`src/rtl/instr_sequencer.sv`:
```
// Fetch/decode/execute sequencer for the 8-bit microcontroller datapath.
// All outputs are registered and depend only on state, latched op class and latched condition.
module instr_sequencer #(
  parameter int unsigned MEM_WAIT_MAX = 15
) (
  input  logic       CLK,
  input  logic       CLB,
  input  logic       Run,
  input  logic       MemRdy,
  input  logic [7:0] Opcode,
  input  logic       Z,
  input  logic       C,
  output logic       MemReq,
  output logic       LoadIR,
  output logic       IncPC,
  output logic       SelPC,
  output logic       LoadPC,
  output logic       LoadReg,
  output logic       LoadAcc,
  output logic [1:0] SelAcc,
  output logic [3:0] SelALU,
  output logic       Halted,
  output logic       Fault,
  output logic       IllegalOp
);

  typedef enum logic [2:0] {
    ST_IDLE   = 3'd0,
    ST_FETCH  = 3'd1,
    ST_DECODE = 3'd2,
    ST_EXEC   = 3'd3,
    ST_HALT   = 3'd4,
    ST_FAULT  = 3'd5
  } state_t;

  typedef struct packed {
    logic       mem_req;
    logic       load_ir;
    logic       inc_pc;
    logic       sel_pc;
    logic       load_pc;
    logic       load_reg;
    logic       load_acc;
    logic [1:0] sel_acc;
    logic [3:0] sel_alu;
    logic       halted;
    logic       fault;
    logic       illegal_op;
  } ctl_t;

  localparam logic [3:0] OP_NOP  = 4'h0;
  localparam logic [3:0] OP_ADD  = 4'h1;
  localparam logic [3:0] OP_SUB  = 4'h2;
  localparam logic [3:0] OP_NOR  = 4'h3;
  localparam logic [3:0] OP_MOVR = 4'h4;
  localparam logic [3:0] OP_MOVA = 4'h5;
  localparam logic [3:0] OP_JZR  = 4'h6;
  localparam logic [3:0] OP_JZI  = 4'h7;
  localparam logic [3:0] OP_JCR  = 4'h8;
  localparam logic [3:0] OP_JCI  = 4'h9;
  localparam logic [3:0] OP_LDI  = 4'hA;
  localparam logic [3:0] OP_HLT  = 4'hF;
  localparam logic [7:0] WAIT_LIMIT = 8'(MEM_WAIT_MAX);

  state_t     state_r, state_s;
  logic [3:0] op_r, op_s;
  logic       taken_r, taken_s;
  logic [7:0] wait_r;
  ctl_t       ctl_r;
  logic       unused_opcode_s;

  // The low opcode nibble feeds the datapath directly and is not needed here.
  assign unused_opcode_s = ^Opcode[3:0];

  // Control strobes for a given state; EXEC decodes the latched op class.
  function automatic ctl_t decode_out(input state_t st, input logic [3:0] op, input logic taken);
    ctl_t o;
    o = '0;
    case (st)
      ST_FETCH: begin
        o.mem_req = 1'b1;
        o.load_ir = 1'b1;
        o.inc_pc  = 1'b1;
      end
      ST_EXEC: begin
        case (op)
          OP_NOP, OP_HLT: o = '0;
          OP_ADD:  begin o.sel_alu = 4'b0010; o.sel_acc = 2'b10; o.load_acc = 1'b1; end
          OP_SUB:  begin o.sel_alu = 4'b0011; o.sel_acc = 2'b10; o.load_acc = 1'b1; end
          OP_NOR:  begin o.sel_alu = 4'b0100; o.sel_acc = 2'b10; o.load_acc = 1'b1; end
          OP_MOVR: begin o.sel_alu = 4'b0000; o.sel_acc = 2'b10; o.load_acc = 1'b1; end
          OP_MOVA: o.load_reg = 1'b1;
          OP_JZR, OP_JCR: begin o.sel_pc = 1'b0; o.load_pc = taken; end
          OP_JZI, OP_JCI: begin o.sel_pc = 1'b1; o.load_pc = taken; end
          OP_LDI:  begin o.sel_acc = 2'b01; o.load_acc = 1'b1; end
          default: o.illegal_op = 1'b1;
        endcase
      end
      ST_HALT:  o.halted = 1'b1;
      ST_FAULT: o.fault = 1'b1;
      default:  o = '0;
    endcase
    return o;
  endfunction

  // Next-state logic plus the op class / condition latch taken in DECODE.
  always_comb begin
    state_s = state_r;
    op_s    = op_r;
    taken_s = taken_r;
    case (state_r)
      ST_IDLE: begin
        if (Run) state_s = ST_FETCH;
        else     state_s = ST_IDLE;
      end
      ST_FETCH: begin
        if (MemRdy)                    state_s = ST_DECODE;
        else if (wait_r == WAIT_LIMIT) state_s = ST_FAULT;
        else                           state_s = ST_FETCH;
      end
      ST_DECODE: begin
        op_s    = Opcode[7:4];
        state_s = ST_EXEC;
        case (Opcode[7:4])
          OP_JZR, OP_JZI: taken_s = Z;
          OP_JCR, OP_JCI: taken_s = C;
          default:        taken_s = 1'b0;
        endcase
      end
      ST_EXEC: begin
        if (op_r == OP_HLT) state_s = ST_HALT;
        else if (Run)       state_s = ST_FETCH;
        else                state_s = ST_IDLE;
      end
      ST_HALT:  state_s = ST_HALT;
      ST_FAULT: state_s = ST_FAULT;
      default:  state_s = ST_IDLE;
    endcase
  end

  // State, latched decode and registered strobes; strobes track the state being entered.
  always_ff @(posedge CLK) begin
    if (CLB) begin
      state_r <= ST_IDLE;
      op_r    <= 4'h0;
      taken_r <= 1'b0;
      ctl_r   <= '0;
    end else begin
      state_r <= state_s;
      op_r    <= op_s;
      taken_r <= taken_s;
      ctl_r   <= decode_out(state_s, op_s, taken_s);
    end
  end

  // Fetch wait counter: counts cycles without MemRdy, cleared outside FETCH.
  always_ff @(posedge CLK) begin
    if (CLB) begin
      wait_r <= 8'd0;
    end else if (state_r == ST_FETCH && !MemRdy) begin
      wait_r <= wait_r + 8'd1;
    end else begin
      wait_r <= 8'd0;
    end
  end

  assign MemReq    = ctl_r.mem_req;
  assign LoadIR    = ctl_r.load_ir;
  assign IncPC     = ctl_r.inc_pc;
  assign SelPC     = ctl_r.sel_pc;
  assign LoadPC    = ctl_r.load_pc;
  assign LoadReg   = ctl_r.load_reg;
  assign LoadAcc   = ctl_r.load_acc;
  assign SelAcc    = ctl_r.sel_acc;
  assign SelALU    = ctl_r.sel_alu;
  assign Halted    = ctl_r.halted;
  assign Fault     = ctl_r.fault;
  assign IllegalOp = ctl_r.illegal_op;

endmodule

```
`config.mk`:
```
export PLATFORM = asap7
export DESIGN_NAME = instr_sequencer
export DESIGN_NICKNAME = d
export VERILOG_FILES = /design/src/rtl/instr_sequencer.sv
export SDC_FILE = /design/constraint.sdc
export NUM_CORES = 1
export LEC_CHECK = 0
export ABC_AREA = 1
export BUFFER_PORTS_ARGS = -buffer_cell BUFx2_ASAP7_75t_R
export CAP_MARGIN = 0
export CORE_MARGIN = 1.5
export CORE_UTILIZATION = 50
export CORNER = BC
export CTS_BUF_LIST = BUFx16f_ASAP7_75t_R
export DETAILED_ROUTE_END_ITERATION = 10
export GPL_TIMING_DRIVEN = 0
export PLACE_DENSITY = 0.76
export RECOVER_POWER = 100
export SYNTH_ARGS = -nofsm -noshare
export SYNTH_HDL_FRONTEND = slang
export SYNTH_SLANG_ARGS = --single-unit
export TNS_END_PERCENT = 50
```
`constraint.sdc`:
```
# times in ps, capacitances in fF
create_clock -name CLK -period 188 [get_ports CLK]
set_clock_uncertainty 20 [all_clocks]
set_input_delay 18.8 -clock CLK [delete_from_list [all_inputs] [get_ports CLK]]
set_output_delay 18.8 -clock CLK [all_outputs]
set_load 2 [all_outputs]
```
==> impl_metrics.ini, run 1 <==
[run_status]
status = complete, but fails checks
violations = setup timing

[final_layout]
final_cells = 289
fin_area_sq_um = 29.7
diodes = 0
finalNetCount = 255
area_growth_pct = 32.3
final_layout_size_suffix_gt1_share_pct = 33.6

[place]
dpl.hpwl_um = 268
port_buffers = 23
placedCellCount = 258
gp_congestion = 0.477
dpl_cell_area_sq_um = 25.6

[grt]
gr-total-overflow = 0
grt_max_degree = 11
grt_use_total_pct = 5.03
grt_pass1_vias = 1459
grt_pass1_wl_um = 621

[timing]
fin_crit_ps = 193
max_clock_freq_ghz = 5.17
slew_headroom_pct = 87.5
timing.final.crit_share_pct = 103
slew_viol_final = 0
rsz0062_at_grt = true
worstMarginPinSlew_ps = 39.9
hold_viol = 0
setup_ws_ps = -5.41
setup_viol = 7

[synthesis]
syn_area_per_cell_sq_um = 0.120
yosysMostFrequentCell = INVx1
synthArstFlopShare_pct = 0
synth_area_leaders = DFFHQNx1 38%, NOR2x1 10%, NAND2x1 8.6%, INVx1 7.6%, OAI21x1 5.7%
synthDistinctLibCells = 25
syn_area_sq_um = 22.4
ys_warn_count = 1
seq_area_frac_synth_pct = 37.7
syn_inst = 187
yosysTopAreaCell = DFFHQNx1
yosysTopAreaCellShare_pct = 37.7
synth_common_cells = 39 x INVx1, 29 x DFFHQNx1, 26 x NOR2x1
synth-seq-cells = 29
synth_top_flop_cell = DFFHQNx1
syn_nets = 201

[clocking]
cts_num_sinks = 29
cts_made_buffers = 5
clkTransAtPathRegs_ps = 7
cts_root_buf = BUFx16f
h-tree-depth = 2
tritoncts = done
clk_path_buf_depth = 2
clk_latency_ps = 31

[critical_path]
cp_max_fo = 6
reg2regPathDepth = 8
cp-start-kind = flip-flop
r2r_slack_ps = -5
rr_endpoint = IllegalOp
reg2reg_from = state_r[2]
worstSetupPathType = reg -> reg
cp-end-kind = flip-flop
cp.required_ps = 188
cp.arrival_ps = 193

[worst_hold_path]
holdCritStartpoint = CLB
hold_path_class = in -> reg
min_to = state_r[0]
holdPathStages = 3

[die]
die_y_um = 9.70
dieWidth_um = 9.70
die_area_sq_um = 94.1
core_sq_um = 43.0
num_rows = 24
start_util_pct = 52.1
io_pins = 30

[route]
drtAntennaViolNets = 0
vias = 1507
drt_iter0_markers = 18
post_drt_via_cell_ratio = 5.21
avgRoutedWirePerCell_um = 1.25
drt_first_pass_iters = 2
drc_errors = 0
wirelength_um = 360

[power_and_ir_drop]
max-vdd-ir-drop_mv = 5.95
p_seq_share_pct = 34.7
pwr-share-clk_pct = 48.7
p_sw_share_pct = 25.2
p_int_mw = 0.536
p_leak_nw = 20.0
power.switching_mw = 0.181
p_comb_share_pct = 16.5
powerDensity_nw_per_um2 = 24200

[job]
drv_cap = 0
==> stage by stage <==
step           setup slack, ps  power [mW]  hold WS [ps]  util, %  TNS (ps)
2_1_floorplan            -6.39       0.339          5.24        -     -14.1
3_3_place_gp             -12.7       0.353          23.4     59.6     -86.8
3_5_place_dp             -13.3       0.354          23.5     59.6      -108
4_1_cts                  -4.93       0.710          2.25     66.7     -14.7
5_1_grt                  -12.5       0.732          4.01     69.0     -81.6
6_report                 -5.41       0.717          2.87     69.0     -20.5
==> critical path, stage by stage, from the launching register on <==
cell and delay [ps]:
DFFHQNx1 36, BUFx6f 18, INVx5 6, NOR2x2 17, NAND3x1 20, NAND2x2 13, NAND2x2 12, XOR2x2 25
AND2x4 13
==> worst max-delay path by stage <==
stage	start	to	slack, ps	cells past startpoint
finish	state_r[2]	IllegalOp	-5	8
global route	state_r[2]	LoadAcc	-13	9
CTS	state_r[2]	IllegalOp	-5	8
detailed placement	state_r[2]	IllegalOp	-13	8
global placement	state_r[2]	IllegalOp	-13	8
floorplan	state_r[2]	IllegalOp	-6	8
==> state kept, by name, summed over array words and instances (netlist names) <==
| signal | cells |
|---|---|
| SelPC | 1 |
| Halted | 1 |
| state_r | 3 |
| SelALU | 3 |
| LoadAcc | 1 |
| LoadReg | 1 |
| taken_r | 1 |
| Fault | 1 |
| wait_r | 8 |
| LoadPC | 1 |
| SelAcc | 2 |
| MemReq | 1 |
| IllegalOp | 1 |
| op_r | 4 |
==> repair_timing <==
action | 4_1_cts | 5_1_grt
gates cloned | 0 | 0
setup endpoints to repair | 16 | 19
setup buffers | 8 | 10
gates resized for setup | 5 | 4
endpoints found under the hold margin | 9 | 0
pin swaps | 13 | 10
hold buffers | 6 | 0
==> layout make-up <==
cell class	instances	area, sq um
flip-flops and latches	29	8.46
fillers	232	13.4
repair buffers	47	3.69
tie cells	1	0.0437
clock inverters	2	0.102
multi-input cells	107	11.6
plain buffers	7	0.729
inverters	43	2.07
well taps	48	1.40
clock buffers	5	1.60
==> routing by layer <==
metal	wire (um)	global-route usage [%]
M2	143	10.3
M7	0	0
M5	16	2.21
M6	0	0
M4	22	2.26
M3	179	9.79
==> placed cells by master, fill, tap and decap left out <==
master    count
INVx2         3
NOR2x1       25
OAI22x1       1
BUFx3        18
AOI211x1      1
AND4x1        5
NAND2x2       7
OR4x1         1
TIELOx1       1
NAND2x1      21
AND2x2        2
OAI21x1      11
BUFx2        33
NOR2x2        2
AND3x1       12
AOI21x1       6
BUFx16f       5
BUFx6f        3
XOR2x2        1
INVx6         1
AND2x4        1
INVx3         1
INVx5         1
INVx1        39
NOR3x1        2
NAND3x1       5
OA21x2        1
NAND3x2       1
AND3x4        1
DFFHQNx1     29
AO21x1        1
==> power by group through the flow <==
stage | combinational [mW] | sequential [mW] | clock (mW)
floorplan | 0.0853 | 0.253 | 0
global placement | 0.0996 | 0.254 | 0
detailed placement | 0.100 | 0.254 | 0
CTS | 0.110 | 0.249 | 0.350
global route | 0.124 | 0.249 | 0.359
finish | 0.119 | 0.249 | 0.350
==> cells by family (layout without fill, tap and decap cells) <==
family	Yosys count	after routing	synth area share (%)
simple gates	85	85	38.2
buf+inv	50	104	12.1
flops	29	29	37.7
compound gates	21	21	11.1
other cells	1	1	0.195
xor+xnor	1	1	0.715
Note: power is estimated with default switching activity, not from simulation.
==> run 2: changes to the inputs <==
--- a/config.mk
+++ b/config.mk
@@ -14,7 +14,8 @@
 export CTS_BUF_LIST = BUFx16f_ASAP7_75t_R
 export DETAILED_ROUTE_END_ITERATION = 10
 export GPL_TIMING_DRIVEN = 0
-export PLACE_DENSITY = 0.76
+export MAX_ROUTING_LAYER = M5
+export PLACE_DENSITY = 0.74
 export RECOVER_POWER = 100
 export SYNTH_ARGS = -nofsm -noshare
 export SYNTH_HDL_FRONTEND = slang
==> constraint.sdc (replaced) <==
# times in ps, capacitances in fF
create_clock -name CLK -period 230 [get_ports CLK]
set_clock_uncertainty 20 [all_clocks]
set_input_delay 23 -clock CLK [delete_from_list [all_inputs] [get_ports CLK]]
set_output_delay 23 -clock CLK [all_outputs]
set_load 2 [all_outputs]
==> run 2 against run 1 <==
  * The flow now finishes without violations
  * Sequential share of layout area up 2.5 points
  * Fmax down 8.2%
  * Clock power down 17%
  * Design area down 8.2%
  * Global-route usage up 1.4 points
  * Count of clock-buffer cells in the layout unchanged
  * Largest cell class unchanged
  * Largest power group unchanged
==> impl_metrics.ini, run 2 (synthesized netlist as in run 1, its figures left out) <==
[clocking]
clk_latency_ps = 31
cts_num_sinks = 29
clk_path_buf_depth = 2
h-tree-depth = 2
clkTransAtPathRegs_ps = 7
cts_root_buf = BUFx16f
cts_made_buffers = 5
post_cts_resized = 0
tritoncts = done

[route]
drt_iter0_markers = 25
drtAntennaViolNets = 0
drt_first_pass_iters = 2
wirelength_um = 348
post_drt_via_cell_ratio = 5.37
vias = 1450
drc_errors = 0
avgRoutedWirePerCell_um = 1.29

[final_layout]
area_growth_pct = 21.4
multi_input_area_sq_um = 11.0
layout.cells.most_common = INVx1
layout_common_cells = 41 x INVx1, 32 x BUFx2, 29 x DFFHQNx1, 26 x NAND2x1, 26 x NOR2x1
largest_reg_flops = 8
top_regs = wait_r (8), op_r (4)
utilization_pct = 63.3
final_layout_size_suffix_gt1_share_pct = 23.4
fill_cells = 219
final_cells = 270
finalNetCount = 235
diodes = 0
seqCellArea_sq_um = 8.46
top_register = wait_r

[place]
port_buffers = 23
pre_cts_ws_ps = 25.5
dpl.hpwl_um = 289
gp_congestion = 0.512
placedCellCount = 258

[die]
num_rows = 24
io_pins = 30
die_y_um = 9.70
die_area_sq_um = 94.1
core_sq_um = 43.0
dieWidth_um = 9.70
start_util_pct = 52.1

[grt]
grt_pass1_vias = 1461
grt_pass1_wl_um = 613
grt_max_degree = 11
gr-total-overflow = 0
grt_use_total_pct = 6.40

[timing]
setup_viol = 0
fin_crit_ps = 211
max_clock_freq_ghz = 4.75
slew_headroom_pct = 84.0
tns_ps = 0
hold_viol = 0
worstMarginPinSlew_ps = 51.3
rsz0062_at_grt = false
timing.final.crit_share_pct = 91.6
slew_viol_final = 0
setup_ws_ps = 19.4

[power_and_ir_drop]
max-vdd-ir-drop_mv = 7.44
p_leak_nw = 16.7
power_mw = 0.572
powerDensity_nw_per_um2 = 21000

[critical_path]
worstSetupPathType = reg -> reg
slowest_delay_ps = 35
r2r_slack_ps = 19
reg2regPathDepth = 9
slowest_stage = DFFHQNx1
cp.required_ps = 229
cp-start-kind = flip-flop
cp_num_buf_inv = 2
cp.arrival_ps = 210
cp-end-kind = flip-flop
cp.depth = 9
cp_max_fo = 8
cp_cell_sequence = BUFx2 -> INVx2 -> NAND2x2 -> OAI21x1 -> NAND2x1 -> NAND2x1 -> NOR2x1 -> NOR2x1 -> AOI21x1
crit_family = simple AND/OR/NAND/NOR gates

[job]
drv_cap = 0

[run_status]
status = finished clean

[worst_hold_path]
hold_path_class = in -> reg
holdPathStages = 3
[run 2: cell count changes in the layout (fill, tap and decap cells not counted), sizes merged]
cell	before	now
INV	45	46
BUF	59	39
[run 2: tightest hold or removal path: stages]
cell,delay [ps]
BUFx2,12
AND4x1,12
OA21x2,16
[run 2: stage by stage]
stage	instance area, sq um	hold WS [ps]
2_1_floorplan	22.4	9.44
3_3_place_gp	25.5	24.3
3_5_place_dp	25.5	26.2
4_1_cts	27.6	2.65
5_1_grt	27.3	3.41
6_report	27.3	3.14
[run 2: power by group]
part | switching, mW | leakage (nW) | internal, mW
Combinational | 0.0515 | 10.3 | 0.0281
Clock | 0.0883 | 1.71 | 0.201
Sequential | 0.00331 | 4.77 | 0.200
[run 2: worst paths after layout]
kind                endpoint        from
hold / removal    state_r[1]      MemRdy
hold reg to reg    wait_r[0]   wait_r[0]
setup / recovery     LoadAcc  state_r[1]
setup reg to reg     LoadAcc  state_r[1]
[run 2: cell type report]
cell class / count / share of cell area (%)
inverters: 43 / 7.22
flip-flops and latches: 29 / 31.0
tie cells: 1 / 0.161
plain buffers: 7 / 2.41
well taps: 48 / 5.14
repair buffers: 27 / 7.22
multi-input cells: 107 / 40.3
clock inverters: 3 / 0.589
clock buffers: 5 / 5.89
[run 2: routing by layer]
metal  part of all wire [%]  GRT usage (%)  routed length, um  up-vias
M7                        0              -                  0        -
M2                       39           9.23                135      741
M4                      5.7           1.84                 20       22
M1                        -              -                  -      632
M5                      6.3           2.86                 22        0
M6                        0              -                  0        0
M3                       49           10.1                169       55
[run 2: timing repair]
item                                    4_1_cts  5_1_grt
endpoints found under the setup margin        0        0
setup buffers                                 0        0
hold endpoints to repair                      8        0
hold buffers                                  4        0
==> run 3: changes to the inputs <==
--- a/config.mk
+++ b/config.mk
@@ -8,16 +8,17 @@
 export ABC_AREA = 1
 export BUFFER_PORTS_ARGS = -buffer_cell BUFx2_ASAP7_75t_R
 export CAP_MARGIN = 0
+export CELL_PAD_IN_SITES_DETAIL_PLACEMENT = 0
+export CELL_PAD_IN_SITES_GLOBAL_PLACEMENT = 1
 export CORE_MARGIN = 1.5
-export CORE_UTILIZATION = 50
+export CORE_UTILIZATION = 47
 export CORNER = BC
 export CTS_BUF_LIST = BUFx16f_ASAP7_75t_R
 export DETAILED_ROUTE_END_ITERATION = 10
 export GPL_TIMING_DRIVEN = 0
 export MAX_ROUTING_LAYER = M5
-export PLACE_DENSITY = 0.74
+export PLACE_DENSITY = 0.86
 export RECOVER_POWER = 100
 export SYNTH_ARGS = -nofsm -noshare
 export SYNTH_HDL_FRONTEND = slang
 export SYNTH_SLANG_ARGS = --single-unit
-export TNS_END_PERCENT = 50
==> run 3 against run 2 <==
  * Critical path depth fell by 1
  * Clock power increased by 2%
  * Die area grew 4.4%
  * Hold slack got worse by 2.4 ps
  * Total power grew 1.4%
  * Routed wire length increased by 4.0%
  * Final cell count rose by 0.37%
  * Critical path type unchanged
==> impl_metrics.ini, run 3 (synthesized netlist as in run 1, its figures left out) <==
[critical_path]
cp_cell_sequence = BUFx2 -> INVx5 -> NOR2x2 -> NAND2x1 -> INVx2 -> AND3x1 -> AOI21x1 -> NOR3x1
cp.required_ps = 229
worstSetupPathType = reg -> reg
cp-start-kind = flip-flop
crit_family = simple AND/OR/NAND/NOR gates
cp-end-kind = flip-flop
cp_num_buf_inv = 3
slowest_stage = DFFHQNx1
slowest_delay_ps = 34
cp.arrival_ps = 210
cp_max_fo = 7

[clocking]
tritoncts = done
post_cts_resized = 0
clk_path_buf_depth = 2
cts_made_buffers = 5
clk_latency_ps = 31
cts_num_sinks = 29
clkTransAtPathRegs_ps = 7
cts_root_buf = BUFx16f
h-tree-depth = 2

[final_layout]
layout.cells.most_common = INVx1
top_register = wait_r
area_growth_pct = 21.6
largest_reg_flops = 8
fin_area_sq_um = 27.3
top_regs = wait_r (8), op_r (4)
final_layout_size_suffix_gt1_share_pct = 24.0
multi_input_area_sq_um = 11.0
utilization_pct = 59.0
layout_common_cells = 39 x INVx1, 31 x BUFx2, 29 x DFFHQNx1, 26 x NAND2x1, 26 x NOR2x1
fill_cells = 263
finalNetCount = 234
seqCellArea_sq_um = 8.46
diodes = 0

[timing]
timing.final.crit_share_pct = 91.6
fin_crit_ps = 211
setup_viol = 0
hold_viol = 0
slew_headroom_pct = 84.4
tns_ps = 0
slew_viol_final = 0
worstMarginPinSlew_ps = 50.0
rsz0062_at_grt = false
max_clock_freq_ghz = 4.75

[job]
drv_cap = 0

[grt]
grt_use_total_pct = 6.38
grt_max_degree = 11
grt_pass1_vias = 1392
gr-total-overflow = 0
grt_pass1_wl_um = 613

[power_and_ir_drop]
power_mw = 0.580
p_leak_nw = 16.7
powerDensity_nw_per_um2 = 21300
max-vdd-ir-drop_mv = 5.77

[die]
die_y_um = 9.91
dieWidth_um = 9.91
core_sq_um = 46.3
io_pins = 30
start_util_pct = 48.5
num_rows = 25
die_area_sq_um = 98.2

[run_status]
status = finished clean

[route]
drc_errors = 0
drtAntennaViolNets = 0
drt_iter0_markers = 31
vias = 1470
drt_first_pass_iters = 2
wirelength_um = 362
post_drt_via_cell_ratio = 5.42
avgRoutedWirePerCell_um = 1.34

[place]
gp_congestion = 0.524
dpl_cell_area_sq_um = 25.6
dpl.hpwl_um = 288
port_buffers = 23

[worst_hold_path]
hold_path_class = in -> reg
run 3: cell types whose count changed in the layout (fill, tap and decap cells not counted):
cell	change
INVx3	+2
INVx1	-2
BUFx2	-1
run 3: final cells by class:
cell class                 instances  share of cell area, %
sequential                        29                   31.0
buffer                             7                   2.40
clock buffer                       5                   5.88
inverter                          43                   7.26
multi-input combinational        107                   40.3
tap                               50                   5.34
tie                                1                  0.160
clock inverter                     3                  0.748
timing repair buffer              26                   6.94
run 3: path summary, 6_finish.rpt:
kind / startpoint / to / slack, ps / cells past startpoint
max: state_r[2] / LoadPC / 19 / 8
min: Run / MemReq / 0.7 / 5
max reg2reg: state_r[2] / LoadPC / 19 / 8
min reg2reg: wait_r[0] / wait_r[0] / 25 / 1
run 3: where the power goes:
| group | switching [mW] | total, mW | internal [mW] |
|---|---|---|---|
| registers | 0.00350 | 0.203 | 0.200 |
| clock network | 0.0934 | 0.296 | 0.203 |
| logic | 0.0519 | 0.0802 | 0.0283 |
run 3: worst reg2reg max path, stage delays in order (launching register included):
cell and delay, ps:
DFFHQNx1 34, BUFx2 26, INVx5 10, NOR2x2 18, NAND2x1 22, INVx2 18, AND3x1 27, AOI21x1 13
NOR3x1 12
run 3: repair_timing:
item | in CTS | in global routing
endpoints found under the hold margin | 8 | 0
setup buffers | 0 | 0
hold buffers | 3 | 0
run 3: metal layers:
layer | GRT usage [%] | vias to the layer above | routed length, um
M1 | - | 630 | -
M2 | 10.6 | 769 | 154
M3 | 9.32 | 51 | 170
M4 | 2.34 | 20 | 21
M5 | 1.70 | 0 | 15
M6 | - | 0 | 0
M7 | - | - | 0
run 3: per-stage QoR:
step           worst slack [ps]  std cells  hold slack, ps
6_report                   19.4        271           0.710
3_5_place_dp               25.2        260            25.1
5_1_grt                    12.1        271            2.56
2_1_floorplan              33.5        187            9.44
4_1_cts                    27.9        271          0.0744
3_3_place_gp               26.2        260            24.4
